[src/rtl/input_route_buffer.sv]
// Per-input-port flit FIFO with XY route computation on the head flit and a
// request/grant handshake toward the conflict judge. Optional starvation
// counter under INPUT_ROUTE_BUFFER_STARVE_EN.
module input_route_buffer #(
  parameter int DATA_W  = 16,
  parameter int COORD_W = 2,
  parameter int DEPTH   = 4,
  parameter int X_ID    = 0,
  parameter int Y_ID    = 0
`ifdef INPUT_ROUTE_BUFFER_STARVE_EN
  ,
  parameter int STARVE_TH = 4
`endif
) (
  input  logic                     clk,
  input  logic                     rst_n,
  input  logic                     enable,
  input  logic                     in_valid,
  input  logic [DATA_W-1:0]        in_data,
  output logic                     in_ready,
  output logic [1:0]               dout,
  input  logic                     fail,
  output logic                     out_valid,
  output logic [DATA_W-1:0]        out_data,
  output logic [1:0]               out_dir,
`ifdef INPUT_ROUTE_BUFFER_STARVE_EN
  output logic [3:0]               retry_cnt,
  output logic                     starve,
`endif
  output logic [$clog2(DEPTH):0]   count
);
  localparam int AW = $clog2(DEPTH);

  typedef enum logic [1:0] {S_IDLE, S_RC, S_REQ} state_t;

  state_t              r_state, w_state_nxt;
  logic [DATA_W-1:0]   r_mem [DEPTH];
  logic [AW-1:0]       r_wptr, r_rptr;
  logic [AW:0]         r_count;
  logic [1:0]          r_dir_q;
  logic                w_wr, w_pop;
  logic [DATA_W-1:0]   w_head;
  logic [COORD_W-1:0]  w_dst_x, w_dst_y;
  logic [1:0]          w_route;

  assign in_ready = (r_count < (AW+1)'(DEPTH));
  assign w_wr     = in_valid && in_ready;
  assign w_pop    = (r_state == S_REQ) && enable && !fail;
  assign count    = r_count;

  assign w_head  = r_mem[r_rptr];
  assign w_dst_x = w_head[DATA_W-1 -: COORD_W];
  assign w_dst_y = w_head[DATA_W-1-COORD_W -: COORD_W];

  always_comb begin
    w_route = 2'b11;
    if (w_dst_x != COORD_W'(X_ID))      w_route = 2'b01;
    else if (w_dst_y != COORD_W'(Y_ID)) w_route = 2'b10;
  end

  // Storage needs no reset; occupancy is tracked by the pointers and count.
  always_ff @(posedge clk) begin
    if (w_wr) r_mem[r_wptr] <= in_data;
  end

  always_ff @(posedge clk or negedge rst_n) begin
    if (!rst_n) begin
      r_wptr  <= '0;
      r_rptr  <= '0;
      r_count <= '0;
    end else begin
      if (w_wr)  r_wptr <= r_wptr + 1'b1;
      if (w_pop) r_rptr <= r_rptr + 1'b1;
      r_count <= r_count + (AW+1)'(w_wr) - (AW+1)'(w_pop);
    end
  end

  always_ff @(posedge clk or negedge rst_n) begin
    if (!rst_n) r_state <= S_IDLE;
    else        r_state <= w_state_nxt;
  end

  // A same-edge write counts toward the post-pop occupancy.
  always_comb begin
    w_state_nxt = r_state;
    case (r_state)
      S_IDLE:  if (r_count != '0) w_state_nxt = S_RC;
      S_RC:    w_state_nxt = S_REQ;
      S_REQ:   if (w_pop) w_state_nxt = ((r_count > (AW+1)'(1)) || w_wr) ? S_RC : S_IDLE;
      default: w_state_nxt = S_IDLE;
    endcase
  end

  // dout depends only on registered state so fail cannot loop back.
  assign dout = (r_state == S_REQ) ? r_dir_q : 2'b00;

  always_ff @(posedge clk or negedge rst_n) begin
    if (!rst_n) begin
      r_dir_q   <= 2'b00;
      out_valid <= 1'b0;
      out_data  <= '0;
      out_dir   <= 2'b00;
    end else begin
      if (r_state == S_RC) r_dir_q <= w_route;
      out_valid <= w_pop;
      if (w_pop) begin
        out_data <= w_head;
        out_dir  <= r_dir_q;
      end
    end
  end

`ifdef INPUT_ROUTE_BUFFER_STARVE_EN
  logic [3:0] r_retry;

  always_ff @(posedge clk or negedge rst_n) begin
    if (!rst_n)                                      r_retry <= 4'd0;
    else if (w_pop)                                  r_retry <= 4'd0;
    else if ((r_state == S_REQ) && enable && fail &&
             (r_retry != 4'd15))                     r_retry <= r_retry + 4'd1;
  end

  assign retry_cnt = r_retry;
  assign starve    = (32'(r_retry) >= STARVE_TH);
`endif

endmodule

[config.mk]
export PLATFORM = ihp-sg13g2
export DESIGN_NAME = input_route_buffer
export DESIGN_NICKNAME = d
export VERILOG_FILES = /design/src/rtl/input_route_buffer.sv
export SDC_FILE = /design/constraint.sdc
export NUM_CORES = 1
export LEC_CHECK = 0
export ABC_AREA = 1
export CORE_UTILIZATION = 30
export DETAILED_ROUTE_END_ITERATION = 12
export DONT_BUFFER_PORTS = 1
export PLACE_DENSITY = 0.53
export SKIP_CTS_REPAIR_TIMING = 1
export SYNTH_ARGS = -nofsm -noshare
export SYNTH_HDL_FRONTEND = slang
export SYNTH_SLANG_ARGS = --single-unit
[constraint.sdc]
create_clock -name clk -period 1.47 [get_ports clk]
set_input_delay 0.294 -clock clk [delete_from_list [all_inputs] [get_ports clk]]
set_output_delay 0.294 -clock clk [all_outputs]
set_load 0.005 [all_outputs]
# After elaboration in Yosys (flattened, before gate mapping)
# Memory sizes are Yosys's and may differ from the RTL's.
# Index checks and enable logic that the tools add are counted.
[word_totals] ram_bits=64 word_cells=38 register_bits=30 inputBits=21 output_inout_bits=25 memories=1
[classes] order_cmp=2 n_mux=9 n_eq_ne=4 add_sub_neg=4 reduce_logical=10
[memory_table] memory="r_mem" words=4 word_bits=16 read_ports=1 rd_ports_with_merged_regs=0 wr=1 line="37" rtl="logic [DATA_W-1:0] r_mem [DEPTH];"
[op_table] cell="$mux W2" n=4
[op_table] cell="$pmux W2 S3" n=1
[op_table] cell="$add A2 B1 Y2 const B" n=2
[op_table] cell="$mux W1" n=4
[op_table] cell="$ne A2 B2 Y1 const B" n=2
[op_table] cell="$reduce_bool A2 Y1" n=2
[op_table] cell="$add A3 B1 Y3" n=1
[op_table] cell="$gt A3 B1 Y1 const B" n=1
[op_table] cell="$logic_and A1 B1 Y1" n=3
[op_table] cell="$lt A3 B3 Y1 const B" n=1
[op_table] cell="$reduce_bool A3 Y1" n=1
[op_table] cell="$sub A3 B1 Y3" n=1
[op_table] cell="$eq A2 B1 Y1 const B" n=1
[op_table] cell="$eq A2 B2 Y1 const B" n=1
[op_table] cell="$logic_not A2 Y1" n=1
[op_table] cell="$reduce_and A2 Y1" n=1
[op_table] cell="$logic_not A1 Y1" n=1
[op_table] cell="$logic_or A1 B1 Y1" n=1

# Longest topological paths before layout
# Gate-level depths: netlist (run 1).
[depth] ltp_word=6 mapped_depth=9 mapped_depth_nobuf=9

# Worst setup path before layout (run 1)
# No wires, ideal clock.
[synth_path] path_type="input to register" start="input enable" end="register r_count[2], in the netlist count[2]" n_path_buf=0 path_stages=8 arrival_ns=0.911 slack_ns=0.441 setup_time_ns=0.118 t_required_ns=1.352 cell_sequence="inv_2 nor2_2 nand3_1 xnor2_1 nand2_2 nand2_2 nand2_2 nand2_1"
[synth_between] elab_chain_cells=3
[synth_lines] item="start: declaration" line="17" rtl="input logic enable,"
[synth_lines] item="$logic_and A1 B1 Y1 (2 in a row)" line="48" rtl="assign w_pop = (r_state == S_REQ) && enable && !fail;"
[synth_lines] item="$sub A3 B1 Y3" line="74" rtl="r_count <= r_count + (AW+1)'(w_wr) - (AW+1)'(w_pop);"
[synth_lines] item="end signal: assignment" line="74"
[synth_lines] item="end: declaration" line="39" rtl="logic [AW:0] r_count;"
# Every way passes these cells.
# A chain may end at the register's enable or synchronous reset.

# Final worst setup path (run 1)
[layout_path] start="register r_count[2], in the netlist count[2]" end="memory r_mem[1][0]"
[layout_between] elab_chain_cells=4
[layout_lines] item="$lt A3 B3 Y1" line="46" rtl="assign in_ready = (r_count < (AW+1)'(DEPTH));"
[layout_lines] item="net in_ready" line="20" rtl="output logic in_ready,"
[layout_lines] item="$logic_and A1 B1 Y1" line="47" rtl="assign w_wr = in_valid && in_ready;"
[layout_lines] item="$mux W1" line="63" rtl="if (w_wr) r_mem[r_wptr] <= in_data;"
[layout_lines] item="$mux W1 (not written as such)" line="63"
[layout_lines] item="end: declaration" line="37"
# The timed path passes the listed nets, and every way through them passes these cells.

==> results_dict.tcl, run 1 <==
set metrics [dict create \
    nFillCells 1563 \
    swShare 0.248 \
    outcome "finished with violations" \
    static-leakage-power_nw 1030 \
    io_pins 46 \
    violations "max-fanout violations" \
    post_drt_wl_per_cell_um 24.7 \
    ant_nets 0 \
    fmax_mhz 858 \
    wl_metal3_um 6620 \
    n_antenna_cell 0 \
    cap_violations 0 \
    p_comb_frac 0.204 \
    area_growth_pct 17.4 \
    power_mw 9.95 \
    switching_power_mw 2.47 \
    critPathMostFrequentCell "buf_2" \
    rsz0062_at_grt "false" \
    synth_warnings 1 \
    cp_max_fo 8 \
    num_vias 3105 \
    drv_fanout 1 \
    fin_skew_ps 7.47 \
    viasPerCell 5.68 \
    h-tree-depth 4 \
    metal2_length_um 6800 \
    routabilityCongestion 0.459 \
    cts_buffers 17 \
    ys_types 22 \
    critical_path.cell_chain "inv_4 -> nand2_2 -> inv_2 -> nand3_1 -> buf_2 -> buf_2 -> o21ai_1" \
    core_sq_mm 0.0246 \
    critPathKind "reg2reg" \
    synth_seq_cells 94 \
    place_inst 528 \
    setup_viol 0 \
    wl_metal4_um 61 \
    cts_root_buf "buf_8" \
    grt_max_degree 31 \
    synthesis.instances 448 \
    drt_wl_total_um 13500 \
    final_common_cell "o21ai_1" \
    crit_path_max_incr_delay_ps 230 \
    arrival_ps 1320 \
    vdd_ir_drop_max_v 0.0102 \
    p_clk_frac 0.240 \
    slew_headroom 0.918 \
    nets 568 \
    holdWs_ps 99.4 \
    die_h_um 194 \
    start_util 0.309 \
    reg2reg_depth 7 \
    timing.final.crit_share 0.793 \
    setup_tns_ps 0 \
    ys_seq_area_frac 0.605 \
    cts_sinks 94 \
    port_buffers 0 \
    hold_path_class "in2async" \
    p_int_mw 7.47 \
    syn_avg_cell_area_sq_um 17.0 \
    grt_pass1_wl_um 21100 \
    drive_above_1_share 0.0676 \
    dp_hpwl_um 10500 \
    die_w_um 194 \
    grt_overflow 0 \
    tap-cell-count 0 \
    cp_slowest_cell "dfrbpq_1" \
    cp-start-kind "register" \
    slew_violations 0 \
    first_pass_iters 4 \
    antenna_found_initial 0 \
    seq_power_share 0.556 \
    reg2reg_to "r_mem[1][0]" \
    worst_pin_slew_ps 206 \
    dr.max_layer_used "Metal5" \
    ff2ff_setup_slack_ps 300 \
    post-route-drc-count 0 \
    grt_util_all_layers 0.0505 \
    period_minus_slack_ps 1170 \
    r2r_start "count[2]" \
    cts_tree "built" \
    drt_iter0_markers 78 \
    layout_common_cells "o21ai_1, dfrbpq_1, nand2_1" \
    grt_pass1_vias 3267 \
    stdcell_count 547 \
    powerDensity_mw_per_mm2 1110 \
    cts_buffer_depth 2 \
    die-area_sq_mm 0.0377 \
    critPathRequiredTime_ps 1630 \
    clk-insertion-delay-late_ps 290 \
    postLayoutCoreUtil 0.363 \
    synthesis.area_sq_mm 0.00761 \
    clk_pin_slew_ps 30 \
    final_hold_viol_count 0 \
    rows 41 \
    worstSetupEndpointType "register" \
]
metal layers:
layer | up-vias | GRT usage
Metal3 | 28 | 0.0889
Metal2 | 1407 | 0.116
Metal1 | 1666 | -
Metal4 | 4 | 0
Metal5 | - | 0
layout make-up:
class	count	area [sq um]	share of cell area
Multi-Input combinational cell	273	2470	0.276
Inverter	53	307	0.0343
Timing Repair Buffer	44	330	0.0370
Tie cell	64	464	0.0520
Clock buffer	17	749	0.0839
Clock inverter	2	10.9	0.00122
Sequential cell	94	4600	0.515
through the flow:
stage / setup slack (ps) / area (sq um)
floorplan: 441 / 8070
global placement: 324 / 8170
detailed placement: 282 / 8170
CTS: 276 / 8930
global route: 171 / 8930
finish: 304 / 8930
worst max-delay path by stage:
stage,startpoint,endpoint,depth (start not counted)
finish,count[2],r_mem[1][0],7
floorplan,enable,count[2],8
CTS,count[2],r_mem[1][0],7
global route,count[2],r_mem[2][9],8
detailed placement,in_valid,r_mem[1][0],6
global placement,in_valid,r_mem[1][10],6
power groups by stage:
stage / Sequential (mW) / Clock (mW) / Combinational (mW)
global placement: 5.56 / 0 / 1.99
CTS: 5.56 / 2.43 / 2.05
detailed placement: 5.58 / 0 / 2.05
floorplan: 5.39 / 0 / 1.55
finish: 5.53 / 2.39 / 2.03
global route: 5.64 / 2.51 / 2.36
critical path, delay by kind of cell, from the launching register on:
family	cells	cell delay, ps
AOI/OAI and AO/OA	1	110
buffers and inverters	4	410
DFF	1	230
and+or+nand+nor	2	270
kinds of logic after synthesis:
logic type / after synthesis / synth area share
buf+inv: 80 / 0.0694
flops: 94 / 0.605
other cells: 1 / 0.000954
compound gates: 140 / 0.168
xor+xnor: 6 / 0.0114
mux: 12 / 0.0286
simple gates: 115 / 0.117
cell usage after synthesis:
library cell    n  area [sq um]
a21oi_1        25           227
a21oi_2         1          14.5
buf_1          13          94.3
buf_2          14           127
dfrbpq_1       94          4600
inv_1          47           256
inv_2           4          29.0
inv_4           2          21.8
mux2_1         12           218
nand2_1        75           544
nand2_2         5          54.4
nand3_1         8          72.6
nand4_1         1          10.9
nor2_1         20           145
nor2_2          2          21.8
nor2b_1         2          18.1
nor3_1          1          9.07
nor4_1          1          10.9
o21ai_1       114          1030
tiehi           1          7.26
xnor2_1         4          58.1
xor2_1          2          29.0
state kept, by name (all words and copies together), names as in the netlist:
signal,count
r_mem,64
out_data,16
count,3
out_dir,2
r_dir_q,2
r_rptr,2
r_state,2
r_wptr,2
out_valid,1
(Power assumes the default switching activity.)
==> run 2, diff against run 1 <==
==> constraint.sdc (replaced) <==
create_clock -name clk -period 1.1 [get_ports clk]
set_input_delay 0.22 -clock clk [delete_from_list [all_inputs] [get_ports clk]]
set_output_delay 0.22 -clock clk [all_outputs]
set_load 0.005 [all_outputs]
==> run 2 against run 1 <==
Effect of this change: the flow still finishes with violations (max-fanout violations); utilization increased by 0.60 points; clock power increased by 33%; combinational power rose by 43%; via count decreased by 0.90%; critical endpoint is now count[2].
==> results_dict.tcl, run 2 (synthesized netlist as in run 1, its figures left out) <==
set metrics [dict create \
    outcome "finished with violations" \
    violations "max-fanout violations" \
    slew_headroom 0.918 \
    power_mw 13.4 \
    cts_sinks 94 \
    final_common_cell "o21ai_1" \
    post-route-worst-setup-slack_ps 61.0 \
    area_growth_pct 19.4 \
    seq_power_share 0.547 \
    grt_pass1_wl_um 20600 \
    cp-start-kind "register" \
    cts_root_buf "buf_8" \
    p_clk_frac 0.237 \
    slew_violations 0 \
    tap-cell-count 0 \
    metal2_length_um 6670 \
    viasPerCell 5.58 \
    start_util 0.309 \
    period_minus_slack_ps 1040 \
    largest-register "r_mem" \
    rows 41 \
    drive_above_1_share 0.107 \
    grt_util_all_layers 0.0489 \
    fmax_mhz 963 \
    finalInstanceArea_sq_mm 0.00908 \
    drt_wl_total_um 13100 \
    holdWs_ps 26.5 \
    cap_violations 0 \
    critPathKind "reg2reg" \
    setup_viol 0 \
    powerDensity_mw_per_mm2 1480 \
    critPathRequiredTime_ps 1280 \
    r2r_start "count[2]" \
    ff2ff_setup_slack_ps 60 \
    port_buffers 0 \
    grt_max_degree 31 \
    largest_register_ffs 64 \
    stdcell_count 551 \
    grt_pass1_vias 3341 \
    rsz0062_at_grt "false" \
    vdd_ir_drop_max_v 0.0130 \
    drv_fanout 1 \
    post_drt_wl_per_cell_um 23.8 \
    routabilityCongestion 0.453 \
    p_int_mw 10.1 \
    final_hold_viol_count 0 \
    num_vias 3077 \
    layout_common_cells "o21ai_1, dfrbpq_1, nand2_1" \
    die-area_sq_mm 0.0377 \
    postLayoutCoreUtil 0.369 \
    p_comb_frac 0.216 \
    cts_tree "built" \
    ant_nets 0 \
    placed_cell_area_sq_mm 0.00829 \
    dp_hpwl_um 10200 \
    swShare 0.245 \
    h-tree-depth 4 \
    cts_buffers 17 \
    post-route-drc-count 0 \
    drt_iter0_markers 78 \
    switching_power_mw 3.29 \
    die_h_um 194 \
    first_pass_iters 4 \
    reg2reg_depth 8 \
    grt_overflow 0 \
    die_w_um 194 \
    static-leakage-power_nw 1020 \
    worstSetupEndpointType "register" \
    dr.max_layer_used "Metal4" \
    n_antenna_cell 0 \
    clk_pin_slew_ps 30 \
    clk-insertion-delay-late_ps 290 \
    place_inst 531 \
    cts_buffer_depth 2 \
    core_sq_mm 0.0246 \
    timing.final.crit_share 0.945 \
    nets 572 \
    worst_pin_slew_ps 204 \
    reg2reg_to "count[2]" \
    cp_max_fo 4 \
    arrival_ps 1220 \
    wl_metal4_um 55 \
    fin_skew_ps 3.55 \
    antenna_found_initial 0 \
    pre_cts_ws_ps 25.7 \
    io_pins 46 \
    hold_path_class "in2async" \
    wl_metal3_um 6400 \
    setup_tns_ps 0 \
]
==> run 2: changes by cell type in the layout (fill, tap and decap cells not counted), sizes merged <==
| cell | before | now |
|---|---|---|
| buf | 61 | 65 |
==> run 2: worst max-delay path, cell delays in order, from the launching register on <==
cell and delay (ps):
dfrbpq_1 210, inv_4 40, nand2_2 60, nand3_1 200, xnor2_1 200, nand2_2 90, nand2_2 40, nand2_2 40
nand2_1 40
==> run 2: power groups by stage <==
stage	logic (mW)	registers (mW)	clock network (mW)
finish	2.91	7.35	3.18
global route	3.34	7.51	3.35
CTS	2.91	7.39	3.24
detailed placement	2.89	7.42	0
global placement	2.84	7.39	0
floorplan	2.07	7.20	0
==> run 2: cell type report <==
type	instances	area, sq um
Tie cell	64	464
Clock buffer	17	749
Sequential cell	94	4610
Fill cell	1564	15500
Multi-Input combinational cell	273	2470
Inverter	53	308
Clock inverter	2	10.9
Timing Repair Buffer	48	468
==> run 2: worst max path at each step <==
stage                     startpoint            to  slack (ps)  depth (start not counted)
after CTS                   count[2]   r_mem[0][0]          20                          7
final                       count[2]      count[2]          60                          8
after detailed placement      enable      count[2]          30                          8
after global routing        count[2]   r_mem[3][3]         0.3                          7
after floorplan               enable      count[2]         150                          8
after global placement     r_rptr[1]  out_data[10]          70                          6
==> run 2: routing by layer <==
metal | GRT usage | vias up
Metal5 | 0 | -
Metal3 | 0.0876 | 10
Metal4 | 0 | 0
Metal2 | 0.110 | 1392
Metal1 | - | 1675
==> run 3, diff against run 2 <==
--- a/config.mk
+++ b/config.mk
@@ -6,10 +6,11 @@
 export NUM_CORES = 1
 export LEC_CHECK = 0
 export ABC_AREA = 1
-export CORE_UTILIZATION = 30
+export CORE_UTILIZATION = 43
+export CTS_BUF_LIST = sg13g2_buf_8
 export DETAILED_ROUTE_END_ITERATION = 12
 export DONT_BUFFER_PORTS = 1
-export PLACE_DENSITY = 0.53
+export PLACE_DENSITY = 0.68
 export SKIP_CTS_REPAIR_TIMING = 1
 export SYNTH_ARGS = -nofsm -noshare
 export SYNTH_HDL_FRONTEND = slang
==> run 3 against run 2 <==
Effect of this change: the flow still finishes with violations (max-fanout violations); routed wire length decreased by 7.7%; critical path depth unchanged; cell area down 4.6%; fmax is 0.69% lower; first-iteration DRC count increased by 110%; clock-buffer cell count is the same; hold slack gained 72 ps; final cell count down 0.18%; sequential share of layout area increased by 2.4 points; power is 10% lower; die area decreased by 25%; highest routed layer unchanged; sequential cell count is the same.
==> results_dict.tcl, run 3 (synthesized netlist as in run 1, its figures left out) <==
set metrics [dict create \
    outcome "finished with violations" \
    violations "max-fanout violations" \
    num_vias 3060 \
    n_antenna_cell 0 \
    clk-insertion-delay-late_ps 220 \
    dp_hpwl_um 9440 \
    timing.final.crit_share 0.951 \
    post-route-drc-count 0 \
    cts_tree "built" \
    postLayoutCoreUtil 0.509 \
    grt.busiest_layer "Metal2" \
    cts_root_buf "buf_8" \
    r2r_start "r_state[1]" \
    h-tree-depth 4 \
    core_sq_mm 0.0170 \
    vdd_ir_drop_max_v 0.0230 \
    crit_start "r_state[1]" \
    reg2reg_to "count[2]" \
    area_growth_pct 13.9 \
    nets 571 \
    die_h_um 168 \
    period_minus_slack_ps 1050 \
    powerDensity_mw_per_mm2 1400 \
    cp_slowest_cell "dfrbpq_1" \
    crit_path_max_incr_delay_ps 210 \
    nFillCells 965 \
    grt_pass1_wl_um 19600 \
    ant_nets 0 \
    cts_buffers 17 \
    hold_path_class "in2async" \
    critPathMostFrequentCell "nand2_2" \
    viasPerCell 5.56 \
    grt_util_all_layers 0.0604 \
    largest_register_ffs 64 \
    cp_max_fo 4 \
    drt_wl_total_um 12100 \
    drv_fanout 1 \
    static-leakage-power_nw 565 \
    grt_pass1_vias 3170 \
    use_metal2 0.140 \
    slew_violations 0 \
    cts_buffer_depth 2 \
    clk_pin_slew_ps 30 \
    start_util 0.447 \
    setup_tns_ps 0 \
    first_pass_iters 4 \
    final_common_cell "o21ai_1" \
    drive_above_1_share 0.0909 \
    critPathRequiredTime_ps 1200 \
    rsz0062_at_grt "false" \
    post_drt_wl_per_cell_um 22.0 \
    io_pins 46 \
    die_w_um 168 \
    tap-cell-count 0 \
    rows 34 \
    ff2ff_setup_slack_ps 50 \
    slew_headroom 0.925 \
    cts_sinks 94 \
    worstSetupEndpointType "register" \
    worst_pin_slew_ps 189 \
    routabilityCongestion 0.453 \
    grt_use_metal3 0.105 \
    cp-start-kind "register" \
    antenna_found_initial 0 \
    arrival_ps 1150 \
    grt_max_degree 31 \
    largest-register "r_mem" \
    fin_skew_ps 4.31 \
    critical_path.cell_chain "inv_4 -> nor2_2 -> nand3_1 -> xnor2_1 -> nand2_2 -> nand2_2 -> nand2_2 -> nand2_1" \
    grt_overflow 0 \
    critPathKind "reg2reg" \
    layout_common_cells "o21ai_1, dfrbpq_1, nand2_1" \
    final_hold_viol_count 0 \
    cap_violations 0 \
    reg2reg_depth 8 \
    fmax_mhz 956 \
    die-area_sq_mm 0.0282 \
    port_buffers 0 \
    setup_viol 0 \
    metal4_usage 0 \
    drt_iter0_markers 164 \
]
## run 3: worst max path at each step
stage | to | slack [ps] | cells past startpoint
after floorplan | count[2] | 150 | 8
after global placement | count[2] | 90 | 8
after detailed placement | count[2] | 40 | 8
after CTS | count[2] | 60 | 8
after global routing | count[2] | 2 | 8
final | count[2] | 50 | 8
## run 3: stage by stage
step | setup WS (ps) | area (sq um) | hold slack (ps) | total power [mW] | cells
3_5_place_dp | 44.9 | 8230 | 282 | 10.2 | 530
6_report | 53.8 | 8670 | 98.6 | 12.1 | 550
2_1_floorplan | 145 | 8070 | 261 | 9.27 | 511
3_3_place_gp | 93.5 | 8230 | 277 | 10.1 | 530
4_1_cts | 63.1 | 8640 | 93.0 | 12.2 | 549
5_1_grt | 2.12 | 8670 | 86.7 | 12.8 | 550
## run 3: critical path: cells and delay by family, from the launching register on
kind / cells / cell delay, ps
xor gates and xnor gates: 1 / 200
buffers and inverters: 1 / 40
DFF: 1 / 210
and+or+nand+nor: 6 / 490
## run 3: area by class of cell
class	count	area, sq um	share of cell area
clock inverter	2	10.9	0.00126
clock buffer	17	401	0.0463
inverter	53	307	0.0354
tie	64	464	0.0536
sequential	94	4610	0.532
multi-input combinational	273	2470	0.285
timing repair buffer	47	410	0.0473
## run 3: layer usage
layer | wire [um] | up-vias
Metal1 | - | 1673
Metal2 | 5990 | 1350
Metal3 | 5940 | 37
Metal4 | 192 | 0
Metal5 | 0 | -
## run 3: power by group
group,switching (mW),internal (mW)
Combinational,1.67,1.12
Clock,0.807,1.13
Sequential,0.600,6.77
Total,3.08,9.01
